==> src/rtl/mem_access_unit_pkg.sv <==
// rtl/mem_access_unit_pkg.sv - shared widths, size/exception codes and FSM states
// Purpose: common definitions for the MEM-stage load/store unit.
// Ports: none (package).
package mem_access_unit_pkg;

  localparam int XLEN   = 64;
  localparam int ADDR_W = 64;
  localparam int STRB_W = XLEN / 8;

  // access size codes
  localparam logic [1:0] LS_B = 2'b00;
  localparam logic [1:0] LS_H = 2'b01;
  localparam logic [1:0] LS_W = 2'b10;
  localparam logic [1:0] LS_D = 2'b11;

  // exception codes: bit1 = fault (vs misalign), bit0 = store (vs load)
  localparam logic [1:0] EXC_LD_MISALIGN = 2'b00;
  localparam logic [1:0] EXC_ST_MISALIGN = 2'b01;
  localparam logic [1:0] EXC_LD_FAULT    = 2'b10;
  localparam logic [1:0] EXC_ST_FAULT    = 2'b11;

  typedef enum logic [1:0] {
    ST_IDLE = 2'b00,
    ST_REQ  = 2'b01,
    ST_RSP  = 2'b10,
    ST_DONE = 2'b11
  } state_t;

  // natural alignment check on the low address bits
  function automatic logic is_misaligned(input logic [1:0] size, input logic [2:0] off);
    logic mis;
    case (size)
      LS_H:    mis = off[0];
      LS_W:    mis = |off[1:0];
      LS_D:    mis = |off;
      default: mis = 1'b0;
    endcase
    return mis;
  endfunction

endpackage

==> src/rtl/mem_access_unit_if.sv <==
// rtl/mem_access_unit_if.sv - EXE op, data-memory bus and writeback signal bundle
// Purpose: groups the handshake/bus signals of mem_access_unit.
// Ports (master = the unit, slave = its environment):
//   ls_*      op from EXE (valid/ready handshake)
//   mem_req_* request to data memory (valid/ready handshake)
//   mem_rsp_* response from data memory
//   mem_r_data/rd_data_mem_ena/mem_rd_addr  writeback
//   mem_stall, exc_valid/exc_code           pipeline control and exceptions
interface mem_access_unit_if;
  import mem_access_unit_pkg::*;

  logic              ls_valid;
  logic              ls_ready;
  logic              ls_is_load;
  logic [1:0]        ls_size;
  logic              ls_unsigned;
  logic [ADDR_W-1:0] ls_addr;
  logic [XLEN-1:0]   ls_wdata;
  logic [4:0]        ls_rd;

  logic              mem_req_valid;
  logic              mem_req_ready;
  logic              mem_req_we;
  logic [ADDR_W-1:0] mem_req_addr;
  logic [XLEN-1:0]   mem_req_wdata;
  logic [STRB_W-1:0] mem_req_wmask;
  logic              mem_rsp_valid;
  logic [XLEN-1:0]   mem_rsp_rdata;
  logic              mem_rsp_err;

  logic [XLEN-1:0]   mem_r_data;
  logic              rd_data_mem_ena;
  logic [4:0]        mem_rd_addr;
  logic              mem_stall;
  logic              exc_valid;
  logic [1:0]        exc_code;

  modport master (
    input  ls_valid, ls_is_load, ls_size, ls_unsigned, ls_addr, ls_wdata, ls_rd,
           mem_req_ready, mem_rsp_valid, mem_rsp_rdata, mem_rsp_err,
    output ls_ready, mem_req_valid, mem_req_we, mem_req_addr, mem_req_wdata,
           mem_req_wmask, mem_r_data, rd_data_mem_ena, mem_rd_addr, mem_stall,
           exc_valid, exc_code
  );

  modport slave (
    output ls_valid, ls_is_load, ls_size, ls_unsigned, ls_addr, ls_wdata, ls_rd,
           mem_req_ready, mem_rsp_valid, mem_rsp_rdata, mem_rsp_err,
    input  ls_ready, mem_req_valid, mem_req_we, mem_req_addr, mem_req_wdata,
           mem_req_wmask, mem_r_data, rd_data_mem_ena, mem_rd_addr, mem_stall,
           exc_valid, exc_code
  );

endinterface

==> src/rtl/mem_access_unit_lsu_align.sv <==
// rtl/mem_access_unit_lsu_align.sv - store data/strobe placement and load lane extraction
// Purpose: combinational byte-lane alignment for the load/store unit.
// Ports:
//   size_i, unsigned_i, is_load_i, off_i  access attributes and byte offset
//   wdata_i / wdata_o                    right-aligned store data / lane-shifted store data
//   wmask_o                              byte strobes (zero for loads)
//   rdata_i / ldata_o                    raw doubleword / aligned, extended load value
module lsu_align
  import mem_access_unit_pkg::*;
(
  input  logic [1:0]        size_i,
  input  logic              unsigned_i,
  input  logic              is_load_i,
  input  logic [2:0]        off_i,
  input  logic [XLEN-1:0]   wdata_i,
  input  logic [XLEN-1:0]   rdata_i,
  output logic [XLEN-1:0]   wdata_o,
  output logic [STRB_W-1:0] wmask_o,
  output logic [XLEN-1:0]   ldata_o
);

  logic [5:0]        bit_sh;
  logic [STRB_W-1:0] base_mask;
  logic [XLEN-1:0]   lane;
  logic              sx;

  assign bit_sh  = {off_i, 3'b000};
  assign wdata_o = wdata_i << bit_sh;
  assign lane    = rdata_i >> bit_sh;

  always_comb begin
    base_mask = '0;
    ldata_o   = lane;
    sx        = 1'b0;
    case (size_i)
      LS_B: begin
        base_mask = 8'h01;
        sx        = ~unsigned_i & lane[7];
        ldata_o   = {{(XLEN-8){sx}}, lane[7:0]};
      end
      LS_H: begin
        base_mask = 8'h03;
        sx        = ~unsigned_i & lane[15];
        ldata_o   = {{(XLEN-16){sx}}, lane[15:0]};
      end
      LS_W: begin
        base_mask = 8'h0F;
        sx        = ~unsigned_i & lane[31];
        ldata_o   = {{(XLEN-32){sx}}, lane[31:0]};
      end
      default: begin
        // dword: full lane, signedness is irrelevant
        base_mask = 8'hFF;
        ldata_o   = lane;
      end
    endcase
  end

  assign wmask_o = is_load_i ? '0 : (base_mask << off_i);

endmodule

==> src/rtl/mem_access_unit.sv <==
// rtl/mem_access_unit.sv - MEM-stage load/store engine driving the data-memory bus
// Purpose: accepts one load/store from EXE, runs a single bus transaction,
//   and returns aligned load data to writeback or raises an exception.
// Ports:
//   clk  clock, rising edge
//   rst  asynchronous active-high reset
//   bus  mem_access_unit_if.master (EXE op, memory request/response, writeback,
//        stall and exception outputs)
module mem_access_unit
  import mem_access_unit_pkg::*;
(
  input  logic              clk,
  input  logic              rst,
  mem_access_unit_if.master bus
);

  state_t            state_q;
  logic              ls_ready_q, mem_stall_q;
  logic              is_load_q, unsigned_q;
  logic [1:0]        size_q;
  logic [2:0]        off_q;
  logic [4:0]        rd_q;
  logic              mem_req_valid_q, mem_req_we_q;
  logic [ADDR_W-1:0] mem_req_addr_q;
  logic [XLEN-1:0]   mem_req_wdata_q;
  logic [STRB_W-1:0] mem_req_wmask_q;
  logic [XLEN-1:0]   mem_r_data_q;
  logic              rd_data_mem_ena_q;
  logic [4:0]        mem_rd_addr_q;
  logic              exc_valid_q;
  logic [1:0]        exc_code_q;

  // In IDLE the aligner sees the incoming op so request fields can be
  // registered on accept; afterwards it sees the latched op for load extraction.
  logic              idle;
  logic [1:0]        al_size;
  logic              al_unsigned, al_is_load;
  logic [2:0]        al_off;
  logic [XLEN-1:0]   al_wdata, al_ldata;
  logic [STRB_W-1:0] al_wmask;

  assign idle        = (state_q == ST_IDLE);
  assign al_size     = idle ? bus.ls_size     : size_q;
  assign al_unsigned = idle ? bus.ls_unsigned : unsigned_q;
  assign al_is_load  = idle ? bus.ls_is_load  : is_load_q;
  assign al_off      = idle ? bus.ls_addr[2:0] : off_q;

  lsu_align u_align (
    .size_i     (al_size),
    .unsigned_i (al_unsigned),
    .is_load_i  (al_is_load),
    .off_i      (al_off),
    .wdata_i    (bus.ls_wdata),
    .rdata_i    (bus.mem_rsp_rdata),
    .wdata_o    (al_wdata),
    .wmask_o    (al_wmask),
    .ldata_o    (al_ldata)
  );

  always_ff @(posedge clk or posedge rst) begin
    if (rst) begin
      state_q           <= ST_IDLE;
      ls_ready_q        <= 1'b1;
      mem_stall_q       <= 1'b0;
      is_load_q         <= 1'b0;
      unsigned_q        <= 1'b0;
      size_q            <= LS_B;
      off_q             <= '0;
      rd_q              <= '0;
      mem_req_valid_q   <= 1'b0;
      mem_req_we_q      <= 1'b0;
      mem_req_addr_q    <= '0;
      mem_req_wdata_q   <= '0;
      mem_req_wmask_q   <= '0;
      mem_r_data_q      <= '0;
      rd_data_mem_ena_q <= 1'b0;
      mem_rd_addr_q     <= '0;
      exc_valid_q       <= 1'b0;
      exc_code_q        <= '0;
    end else begin
      rd_data_mem_ena_q <= 1'b0;
      exc_valid_q       <= 1'b0;
      case (state_q)
        ST_IDLE: begin
          if (bus.ls_valid && ls_ready_q) begin
            is_load_q  <= bus.ls_is_load;
            unsigned_q <= bus.ls_unsigned;
            size_q     <= bus.ls_size;
            off_q      <= bus.ls_addr[2:0];
            rd_q       <= bus.ls_rd;
            if (is_misaligned(bus.ls_size, bus.ls_addr[2:0])) begin
              // no bus access; unit stays ready
              exc_valid_q <= 1'b1;
              exc_code_q  <= bus.ls_is_load ? EXC_LD_MISALIGN : EXC_ST_MISALIGN;
            end else begin
              state_q         <= ST_REQ;
              ls_ready_q      <= 1'b0;
              mem_stall_q     <= 1'b1;
              mem_req_valid_q <= 1'b1;
              mem_req_we_q    <= ~bus.ls_is_load;
              mem_req_addr_q  <= {bus.ls_addr[ADDR_W-1:3], 3'b000};
              mem_req_wdata_q <= al_wdata;
              mem_req_wmask_q <= al_wmask;
            end
          end
        end
        ST_REQ: begin
          if (bus.mem_req_ready) begin
            mem_req_valid_q <= 1'b0;
            state_q         <= ST_RSP;
          end
        end
        ST_RSP: begin
          if (bus.mem_rsp_valid) begin
            if (bus.mem_rsp_err) begin
              exc_valid_q <= 1'b1;
              exc_code_q  <= is_load_q ? EXC_LD_FAULT : EXC_ST_FAULT;
              state_q     <= ST_IDLE;
              ls_ready_q  <= 1'b1;
              mem_stall_q <= 1'b0;
            end else if (is_load_q) begin
              mem_r_data_q      <= al_ldata;
              mem_rd_addr_q     <= rd_q;
              rd_data_mem_ena_q <= 1'b1;
              state_q           <= ST_DONE;
            end else begin
              state_q     <= ST_IDLE;
              ls_ready_q  <= 1'b1;
              mem_stall_q <= 1'b0;
            end
          end
        end
        ST_DONE: begin
          state_q     <= ST_IDLE;
          ls_ready_q  <= 1'b1;
          mem_stall_q <= 1'b0;
        end
        default: state_q <= ST_IDLE;
      endcase
    end
  end

  assign bus.ls_ready        = ls_ready_q;
  assign bus.mem_stall       = mem_stall_q;
  assign bus.mem_req_valid   = mem_req_valid_q;
  assign bus.mem_req_we      = mem_req_we_q;
  assign bus.mem_req_addr    = mem_req_addr_q;
  assign bus.mem_req_wdata   = mem_req_wdata_q;
  assign bus.mem_req_wmask   = mem_req_wmask_q;
  assign bus.mem_r_data      = mem_r_data_q;
  assign bus.rd_data_mem_ena = rd_data_mem_ena_q;
  assign bus.mem_rd_addr     = mem_rd_addr_q;
  assign bus.exc_valid       = exc_valid_q;
  assign bus.exc_code        = exc_code_q;

endmodule
==> src/flat_wrapper.sv <==
// flat-port wrapper written by rule: the top's interface ports become plain ports
module mem_access_unit_flat import mem_access_unit_pkg::*;
  (clk, rst, bus_ls_valid, bus_ls_is_load, bus_ls_size, bus_ls_unsigned, bus_ls_addr, bus_ls_wdata, bus_ls_rd, bus_mem_req_ready, bus_mem_rsp_valid, bus_mem_rsp_rdata, bus_mem_rsp_err, bus_ls_ready, bus_mem_req_valid, bus_mem_req_we, bus_mem_req_addr, bus_mem_req_wdata, bus_mem_req_wmask, bus_mem_r_data, bus_rd_data_mem_ena, bus_mem_rd_addr, bus_mem_stall, bus_exc_valid, bus_exc_code);
  mem_access_unit_if bus_i ();
  input  logic clk;
  input  logic rst;
  input wire logic [$bits(bus_i.ls_valid)-1:0] bus_ls_valid;
  input wire logic [$bits(bus_i.ls_is_load)-1:0] bus_ls_is_load;
  input wire logic [$bits(bus_i.ls_size)-1:0] bus_ls_size;
  input wire logic [$bits(bus_i.ls_unsigned)-1:0] bus_ls_unsigned;
  input wire logic [$bits(bus_i.ls_addr)-1:0] bus_ls_addr;
  input wire logic [$bits(bus_i.ls_wdata)-1:0] bus_ls_wdata;
  input wire logic [$bits(bus_i.ls_rd)-1:0] bus_ls_rd;
  input wire logic [$bits(bus_i.mem_req_ready)-1:0] bus_mem_req_ready;
  input wire logic [$bits(bus_i.mem_rsp_valid)-1:0] bus_mem_rsp_valid;
  input wire logic [$bits(bus_i.mem_rsp_rdata)-1:0] bus_mem_rsp_rdata;
  input wire logic [$bits(bus_i.mem_rsp_err)-1:0] bus_mem_rsp_err;
  output wire logic [$bits(bus_i.ls_ready)-1:0] bus_ls_ready;
  output wire logic [$bits(bus_i.mem_req_valid)-1:0] bus_mem_req_valid;
  output wire logic [$bits(bus_i.mem_req_we)-1:0] bus_mem_req_we;
  output wire logic [$bits(bus_i.mem_req_addr)-1:0] bus_mem_req_addr;
  output wire logic [$bits(bus_i.mem_req_wdata)-1:0] bus_mem_req_wdata;
  output wire logic [$bits(bus_i.mem_req_wmask)-1:0] bus_mem_req_wmask;
  output wire logic [$bits(bus_i.mem_r_data)-1:0] bus_mem_r_data;
  output wire logic [$bits(bus_i.rd_data_mem_ena)-1:0] bus_rd_data_mem_ena;
  output wire logic [$bits(bus_i.mem_rd_addr)-1:0] bus_mem_rd_addr;
  output wire logic [$bits(bus_i.mem_stall)-1:0] bus_mem_stall;
  output wire logic [$bits(bus_i.exc_valid)-1:0] bus_exc_valid;
  output wire logic [$bits(bus_i.exc_code)-1:0] bus_exc_code;
  assign bus_i.ls_valid = bus_ls_valid;
  assign bus_i.ls_is_load = bus_ls_is_load;
  assign bus_i.ls_size = bus_ls_size;
  assign bus_i.ls_unsigned = bus_ls_unsigned;
  assign bus_i.ls_addr = bus_ls_addr;
  assign bus_i.ls_wdata = bus_ls_wdata;
  assign bus_i.ls_rd = bus_ls_rd;
  assign bus_i.mem_req_ready = bus_mem_req_ready;
  assign bus_i.mem_rsp_valid = bus_mem_rsp_valid;
  assign bus_i.mem_rsp_rdata = bus_mem_rsp_rdata;
  assign bus_i.mem_rsp_err = bus_mem_rsp_err;
  assign bus_ls_ready = bus_i.ls_ready;
  assign bus_mem_req_valid = bus_i.mem_req_valid;
  assign bus_mem_req_we = bus_i.mem_req_we;
  assign bus_mem_req_addr = bus_i.mem_req_addr;
  assign bus_mem_req_wdata = bus_i.mem_req_wdata;
  assign bus_mem_req_wmask = bus_i.mem_req_wmask;
  assign bus_mem_r_data = bus_i.mem_r_data;
  assign bus_rd_data_mem_ena = bus_i.rd_data_mem_ena;
  assign bus_mem_rd_addr = bus_i.mem_rd_addr;
  assign bus_mem_stall = bus_i.mem_stall;
  assign bus_exc_valid = bus_i.exc_valid;
  assign bus_exc_code = bus_i.exc_code;
  mem_access_unit u_core (.clk(clk), .rst(rst), .bus(bus_i));
endmodule
==> config.mk <==
export PLATFORM = ihp-sg13g2
export DESIGN_NAME = mem_access_unit_flat
export DESIGN_NICKNAME = d
export VERILOG_FILES = /design/src/rtl/mem_access_unit_pkg.sv /design/src/rtl/mem_access_unit_if.sv /design/src/rtl/mem_access_unit_lsu_align.sv /design/src/rtl/mem_access_unit.sv /design/src/flat_wrapper.sv
export SDC_FILE = /design/constraint.sdc
export NUM_CORES = 1
export LEC_CHECK = 0
export BUFFER_PORTS_ARGS = -buffer_cell sg13g2_buf_4
export CAP_MARGIN = 10
export CORE_UTILIZATION = 53
export DETAILED_ROUTE_END_ITERATION = 12
export GPL_TIMING_DRIVEN = 0
export HOLD_SLACK_MARGIN = 0.05
export PLACE_DENSITY = 0.81
export SYNTH_ARGS = -nofsm -noshare
export SYNTH_HDL_FRONTEND = slang
export SYNTH_SLANG_ARGS = --single-unit
==> constraint.sdc <==
create_clock -name clk -period 5.2 [get_ports clk]
set_clock_uncertainty 0.05 [all_clocks]
set_input_delay 0.26 -clock clk [delete_from_list [all_inputs] [get_ports clk]]
set_output_delay 0.26 -clock clk [all_outputs]
set_load 0.005 [all_outputs]
==> impl_metrics.ini, run 1 <==
[die]
die_w_um = 243
die_h_um = 243
ios = 420
taps = 0
core_area_sq_um = 42300
row_count = 54
start_util = 0.540
die_area_sq_um = 58900

[pwr]
peakVddDrop_mv = 5.97
power.switching_w = 0.00300
p_seq_frac = 0.395
combPwrFrac = 0.461
power_density_nw_per_um2 = 302
intPower_w = 0.00641
power.share.clock = 0.144
netSwitchingFraction = 0.319
leakagePower_nw = 976

[clocking]
clk_pin_slew_ns = 0.03
clk_root_buffer_cell = buf_8
cts_buffers = 33
clkLatencyLatePin_ns = 0.31
cts_sinks = 224
cts_tree = built
clockBufferDepth = 3
h-tree-depth = 2

[final_layout]
finalNetCount = 2036
diodes = 0
final_cell_mix = buf_4, dfrbpq_1, mux2_1
layout-drive-gt1-share = 0.279
n_fill_cell = 1808
fin_util = 0.738
layout_commonest_cell = buf_4
areaGrowthSynthToFinish_pct = 36.6

[worst_setup_path]
critPathKind = flop to flop
worstPathRequired_ns = 5.33
critPathMaxStageDelay_ns = 0.29
arrival_ns = 2.87
end_kind = flop
worst-path-max-fanout = 8
start_kind = flop
crit_path_top_delay_cell = buf_1
ff2ff_path_depth = 13
cpMostUsedCell = buf_1
r2r_setup_slack_ns = 2.46
r2r_start = u_core.state_q[0]
worstPathCellList = nor2_2, buf_4, buf_1, mux2_1, buf_4, buf_1, buf_8, buf_1, buf_2, buf_1, nor2_2, a21oi_1, a22oi_1
r2r-end = u_core.bus.mem_r_data[54]

[global_route]
grt_util_all_layers = 0.173
grt_overflow = 0
grt_pass1_vias = 13100
grt_pass1_wl_um = 112000
grt_max_degree = 9
grt_antenna_before_repair = 0

[timing]
period_share = 0.528
rsz0062_at_grt = false
setup-violations-final = 0
drv_fanout = 0
setup_tns_ns = 0
relSlewSlack = 0.769
slew_viol_final = 0
hold_violations = 0
worstMarginPinSlew_ns = 0.579
min_period_ns = 2.74
maxClockFrequency_mhz = 364

[min_path]
hold_path_class = primary input to flop
hold_end = u_core.rd_q[0]
min_path_cells = 2
min_from = bus_ls_rd[0]

[yosys]
ys_ff_latch = 224
synthesis.instances = 1245
synth_cell_types = 31
ys_seq_area_frac = 0.480
syn_area_sq_um = 22900
yosys_warnings = 1
syn_area_per_cell_sq_um = 18.4

[drt]
vias = 12900
wl_um = 79900
drc_errors = 0
post_drt_wl_per_cell_um = 43.7
final_antenna_net_count = 0
viasPerCell = 7.06
drt-initial-drc-count = 993
drt_first_pass_iters = 6

[flow_run]
max_cap_viol_count = 0

[placement]
dp_hpwl_um = 65700
portBuffers = 411
gp_congestion = 0.582

[status]
status = completed
## layout make-up
cell class              instances  area, sq um  area share
tie cells                       3         21.8    0.000697
multi-input cells             807        10200       0.326
plain buffers                 116         1180      0.0379
flip-flops and latches        224        11000       0.351
clock buffers                  33         1390      0.0444
inverters                      97          528      0.0169
repair buffers                547         6960       0.223
## power groups by stage
stage          registers, W  clock network [W]  logic (W)
2_1_floorplan       0.00368                  0    0.00217
3_3_place_gp        0.00373                  0    0.00393
3_5_place_dp        0.00371                  0    0.00420
4_1_cts             0.00371            0.00135    0.00425
5_1_grt             0.00377            0.00140    0.00455
6_report            0.00372            0.00136    0.00434
## repair_timing
item	in CTS	in global routing
hold buffers	1	0
setup buffers	0	0
endpoints found under the setup margin	0	0
endpoints found under the hold margin	1	0
resized for setup	0	0
## cell usage after synthesis, drive strengths merged
| cell type | instances | share of area |
|---|---|---|
| a21o | 47 | 0.026 |
| a21oi | 78 | 0.031 |
| a221oi | 26 | 0.017 |
| a22oi | 100 | 0.047 |
| and2 | 30 | 0.012 |
| and3 | 2 | 0.0011 |
| buf | 116 | 0.052 |
| dfrbpq | 224 | 0.48 |
| inv | 97 | 0.023 |
| mux2 | 218 | 0.17 |
| mux4 | 16 | 0.027 |
| nand2 | 39 | 0.013 |
| nand2b | 28 | 0.011 |
| nand3 | 11 | 0.0044 |
| nor2 | 92 | 0.030 |
| nor2b | 10 | 0.0040 |
| nor3 | 12 | 0.0048 |
| nor4 | 23 | 0.011 |
| o21ai | 56 | 0.022 |
| or2 | 5 | 0.0020 |
| or3 | 7 | 0.0039 |
| or4 | 7 | 0.0044 |
| tielo | 1 | 0.00032 |
## logic make-up after synthesis
kind of cell	after synthesis	synth area share
compound gates	307	0.143
buf+inv	213	0.0749
flops	224	0.480
mux	234	0.200
other cells	1	0.000317
simple gates	266	0.102
## how the worst max path moves through the flow
stage	from	end	slack (ns)	cells after the start
after floorplan	rst	u_core.bus.exc_code[0]	0.89	1
after global placement	rst	u_core.bus.mem_req_wdata[3]	-0.58	2
after detailed placement	bus_ls_addr[0]	u_core.bus.mem_r_data[16]	2.43	14
after CTS	u_core.state_q[0]	u_core.bus.mem_r_data[54]	2.51	13
after global routing	u_core.state_q[0]	u_core.bus.mem_r_data[16]	2.29	16
final	u_core.state_q[0]	u_core.bus.mem_r_data[54]	2.46	13
## through the flow
step | instances | cell area, sq um | setup slack (ns) | total power, W | hold slack (ns)
after floorplan | 1247 | 22900 | 0.891 | 0.00585 | 0.220
after global placement | 1658 | 28800 | -0.583 | 0.00765 | 0.226
after detailed placement | 1793 | 29800 | 2.43 | 0.00792 | 0.229
after CTS | 1827 | 31200 | 2.51 | 0.00931 | 0.0759
after global routing | 1827 | 31200 | 2.29 | 0.00973 | 0.0662
final | 1827 | 31200 | 2.46 | 0.00942 | 0.0947
## critical path, delay by kind of cell (launching register included)
kind	cells	cell delay, ns
flip-flops	1	0.20
AND/OR/NAND/NOR	2	0.30
buffers and inverters	8	1.62
AO/OA/AOI/OAI	2	0.24
multiplexers	1	0.20
## registers in the layout, indices dropped and copies added (netlist names), 3 cells and up
register	count
u_core.bus.mem_rd_addr	5
u_core.bus.mem_req_wmask	8
u_core.off_q	3
u_core.bus.mem_req_wdata	64
u_core.bus.mem_r_data	64
u_core.bus.mem_req_addr	61
u_core.rd_q	5
## routing by layer
metal	vias to the layer above	wire length, um	GRT usage
Metal1	5795	-	-
Metal2	6189	34100	0.387
Metal3	865	37100	0.287
Metal4	42	7870	0.0267
Metal5	-	713	0.00422
Power figures use the tool's default switching activity.
==> run 2: changes to the inputs <==
==> constraint.sdc (replaced) <==
create_clock -name clk -period 2.6 [get_ports clk]
set_clock_uncertainty 0.05 [all_clocks]
set_input_delay 0.13 -clock clk [delete_from_list [all_inputs] [get_ports clk]]
set_output_delay 0.13 -clock clk [all_outputs]
set_load 0.005 [all_outputs]
==> impl_metrics.ini, run 2 (synthesis results as in run 1) <==
[final_layout]
areaGrowthSynthToFinish_pct = 42.9
finalNetCount = 2122
diodes = 0
final_area_sq_um = 32700
layout_commonest_cell = buf_4
final_cell_mix = buf_4, dfrbpq_1, mux2_1
layout-drive-gt1-share = 0.274
fin_cells = 1913

[timing]
drv_fanout = 0
relSlewSlack = 0.810
rsz0062_at_grt = false
min_period_ns = 2.47
slew_viol_final = 0
maxClockFrequency_mhz = 405
worstMarginPinSlew_ns = 0.477
hold_violations = 0
period_share = 0.950
setup-violations-final = 0

[worst_setup_path]
worstPathRequired_ns = 2.73
critPathKind = flop to flop
start_kind = flop
end_kind = flop
r2r_setup_slack_ns = 0.13
arrival_ns = 2.60
r2r_start = u_core.state_q[0]
crit_path_start = u_core.state_q[0]
worst-path-max-fanout = 8

[pwr]
leakagePower_nw = 930
power_density_nw_per_um2 = 586
peakVddDrop_mv = 11.2

[clocking]
cts_tree = built
cts_buffers = 33
h-tree-depth = 2
clk_pin_slew_ns = 0.03
cts_sinks = 224
clockBufferDepth = 3
clk_root_buffer_cell = buf_8
postCtsSetupBuffers = 0
clkLatencyLatePin_ns = 0.31

[die]
taps = 0
core_area_sq_um = 42300
start_util = 0.540
die_h_um = 243
ios = 420
die_w_um = 243
row_count = 54
die_area_sq_um = 58900

[global_route]
grt_overflow = 0
grt_pass1_vias = 13500
grt_antenna_before_repair = 1
grt_pass1_wl_um = 120000
grt_util_all_layers = 0.187
grt_max_degree = 9

[drt]
vias = 13600
final_antenna_net_count = 0
drc_errors = 0
drt-initial-drc-count = 1261
drt_first_pass_iters = 7
viasPerCell = 7.11
wl_um = 86300
post_drt_wl_per_cell_um = 45.1

[min_path]
min_from = bus_mem_rsp_valid
hold_path_class = primary input to flop

[status]
status = completed

[placement]
gp_congestion = 0.592
dpl.cell_count = 1793
post_dp_cell_area_sq_um = 29800
portBuffers = 411
dp_hpwl_um = 65500

[flow_run]
max_cap_viol_count = 0
## run 2: changes by cell type in the layout (fill, tap and decap cells not counted)
cell | before | now
inv_1 | 97 | 96
inv_2 | 0 | 1
buf_1 | 193 | 180
dlygate4sd3_1 | 1 | 87
buf_2 | 38 | 50
buf_4 | 424 | 425
## run 2: power breakdown
part	switching (W)	total [W]	internal, W
Sequential	0.000688	0.00749	0.00680
Clock	0.00108	0.00278	0.00170
Combinational	0.00446	0.00886	0.00440
## run 2: final cells by class
type,instances,area [sq um]
fillers,1649,9660
clock buffers,33,1390
flip-flops and latches,224,11000
inverters,97,530
multi-input cells,807,10200
tie cells,3,21.8
repair buffers,633,8390
plain buffers,116,1190
## run 2: metrics by stage
step	TNS [ns]	util	hold WS, ns	setup slack (ns)	power, W
floorplan	0	-	0.149	0.290	0.0117
global placement	-103.85	0.681	0.227	-0.578	0.0153
detailed placement	-0.661	0.705	0.231	-0.0698	0.0158
CTS	0	0.771	0.0543	0.0242	0.0187
global route	0	0.772	0.0625	0.00707	0.0197
finish	0	0.772	0.0611	0.130	0.0191
## run 2: layer usage
layer,vias to the layer above,routed length [um],GRT usage
Metal1,5977,-,-
Metal2,6634,38800,0.441
Metal5,-,900,0.00416
Metal3,919,38500,0.297
Metal4,69,8080,0.0231
## run 2: repair_timing
| action | in CTS | in global routing |
|---|---|---|
| resized for setup | 2 | 12 |
| hold endpoints to repair | 88 | 0 |
| endpoints found under the setup margin | 23 | 64 |
| hold buffers | 87 | 0 |
## run 2: path summary, 6_finish.rpt
check | cells past startpoint | end
setup / recovery | 14 | u_core.bus.mem_r_data[58]
hold / removal | 3 | u_core.state_q[0]
setup reg to reg | 14 | u_core.bus.mem_r_data[58]
hold reg to reg | 2 | u_core.bus.mem_req_wdata[21]
max in group asynchronous | 7 | u_core.bus.mem_r_data[50]
min in group asynchronous | 4 | u_core.bus.mem_req_wdata[22]
## run 2: critical path: stages (launching register included)
cell and delay, ns:
dfrbpq_1 0.20, buf_8 0.09, buf_1 0.15, or2_1 0.12, buf_4 0.10, mux2_1 0.19
nor2_2 0.22, a221oi_1 0.20, a221oi_1 0.20, buf_4 0.17, buf_16 0.08, buf_2 0.18
buf_16 0.12, buf_2 0.15, a22oi_1 0.11
==> run 3: changes to the inputs <==
--- a/config.mk
+++ b/config.mk
@@ -7,11 +7,11 @@
 export LEC_CHECK = 0
 export BUFFER_PORTS_ARGS = -buffer_cell sg13g2_buf_4
 export CAP_MARGIN = 10
-export CORE_UTILIZATION = 53
+export CORE_UTILIZATION = 48
 export DETAILED_ROUTE_END_ITERATION = 12
 export GPL_TIMING_DRIVEN = 0
 export HOLD_SLACK_MARGIN = 0.05
-export PLACE_DENSITY = 0.81
+export PLACE_DENSITY = 0.77
 export SYNTH_ARGS = -nofsm -noshare
 export SYNTH_HDL_FRONTEND = slang
 export SYNTH_SLANG_ARGS = --single-unit
==> constraint.sdc (replaced) <==
create_clock -name clk -period 2 [get_ports clk]
set_clock_uncertainty 0.05 [all_clocks]
set_input_delay 0.1 -clock clk [delete_from_list [all_inputs] [get_ports clk]]
set_output_delay 0.1 -clock clk [all_outputs]
set_load 0.005 [all_outputs]
==> impl_metrics.ini, run 3 (synthesis results as in run 1) <==
[status]
status = completed

[global_route]
grt_max_degree = 9
grt_antenna_before_repair = 0
grt_pass1_vias = 13500
grt_overflow = 0
grt_pass1_wl_um = 119000
grt_util_all_layers = 0.168

[timing]
setup-violations-final = 0
period_share = 0.980
whs_ns = 0.0740
slew_viol_final = 0
min_period_ns = 1.96
worstMarginPinSlew_ns = 0.384
relSlewSlack = 0.847
drv_fanout = 0
setup_tns_ns = 0
hold_violations = 0
rsz0062_at_grt = true
maxClockFrequency_mhz = 510

[worst_setup_path]
r2r_start = u_core.state_q[0]
critPathKind = flop to flop
worst-path-max-fanout = 8
worstPathRequired_ns = 2.13
cpMostUsedCell = buf_4
end_kind = flop
crit_path_start = u_core.state_q[0]
arrival_ns = 2.09
crit_path_top_delay_cell = a221oi_1
worstPathCellList = nor2_2, buf_1, mux2_1, buf_4, buf_4, buf_4, buf_2, buf_4, a22oi_1, a221oi_1, mux2_1
critPathMaxStageDelay_ns = 0.30
start_kind = flop

[pwr]
power_density_nw_per_um2 = 757
peakVddDrop_mv = 22.8
leakagePower_nw = 1180

[placement]
portBuffers = 411
gp_congestion = 0.618
post_dp_cell_area_sq_um = 29800
dp_hpwl_um = 66000
dpl.cell_count = 1795

[min_path]
min_from = bus_ls_addr[0]
hold_path_class = primary input to flop

[final_layout]
layout_commonest_cell = buf_4
fin_util = 0.719
fin_cells = 1941
final_area_sq_um = 33800
layout-drive-gt1-share = 0.309
n_fill_cell = 1940
diodes = 0
final_cell_mix = buf_4, dfrbpq_1, mux2_1
finalNetCount = 2150
areaGrowthSynthToFinish_pct = 47.7

[die]
core_area_sq_um = 47000
die_h_um = 253
ios = 420
row_count = 57
die_w_um = 253
die_area_sq_um = 64100
start_util = 0.487
taps = 0

[flow_run]
max_cap_viol_count = 0

[clocking]
h-tree-depth = 2
clk_pin_slew_ns = 0.03
clkLatencyLatePin_ns = 0.31
cts_buffers = 33
clockBufferDepth = 3
clk_root_buffer_cell = buf_8
cts_tree = built
cts_sinks = 224

[drt]
vias = 13400
post_drt_wl_per_cell_um = 43.8
drt_first_pass_iters = 5
final_antenna_net_count = 0
viasPerCell = 6.88
drc_errors = 0
drt-initial-drc-count = 1092
wl_um = 85100
[run 3: timing repair]
item,in CTS,in global routing
resized for setup,94,69
pin swaps,11,17
endpoints found under the setup margin,187,177
cloned,0,0
setup buffers,17,8
endpoints found under the hold margin,97,0
hold buffers,91,0
[run 3: layout make-up]
type	count	area, sq um	area share
Multi-Input combinational cell	807	10300	0.305
Tie cell	3	21.8	0.000645
Buffer	113	1290	0.0383
Timing Repair Buffer	664	9240	0.274
Inverter	97	533	0.0158
Sequential cell	224	11000	0.325
Clock buffer	33	1390	0.0411
[run 3: layer usage]
metal | GRT usage | vias to the layer above | wire length [um]
Metal3 | 0.274 | 876 | 39000
Metal5 | 0.00551 | - | 1080
Metal1 | - | 6024 | -
Metal2 | 0.383 | 6384 | 37600
Metal4 | 0.0230 | 75 | 7430
[run 3: per-stage QoR]
stage                     setup slack [ns]  total power, W
after floorplan                      0.383          0.0151
after global placement               0.103          0.0198
after detailed placement            -0.695          0.0206
after CTS                         0.000822          0.0246
after global routing               -0.0314          0.0264
final                               0.0401          0.0255
[run 3: worst paths after layout]
kind	cells after the start	slack (ns)	endpoint
max	11	0.04	u_core.bus.mem_req_wdata[49]
min	4	0.07	u_core.off_q[0]
max reg2reg	11	0.04	u_core.bus.mem_req_wdata[49]
min reg2reg	2	0.24	u_core.bus.mem_req_wdata[21]
max in group asynchronous	7	0.80	u_core.bus.mem_r_data[11]
min in group asynchronous	4	0.41	u_core.bus.mem_req_wdata[22]
[run 3: worst max-delay path, delay by kind of cell (launching register included)]
kind,cells,cell delay (ns)
AND/OR/NAND/NOR,1,0.11
AO/OA/AOI/OAI,2,0.44
flip-flops,1,0.19
buffers and inverters,6,0.76
multiplexers,2,0.26
[run 3: power by group]
part | internal (W) | switching [W]
registers | 0.00885 | 0.000870
logic | 0.00638 | 0.00589
clock network | 0.00221 | 0.00135
total | 0.0174 | 0.00810
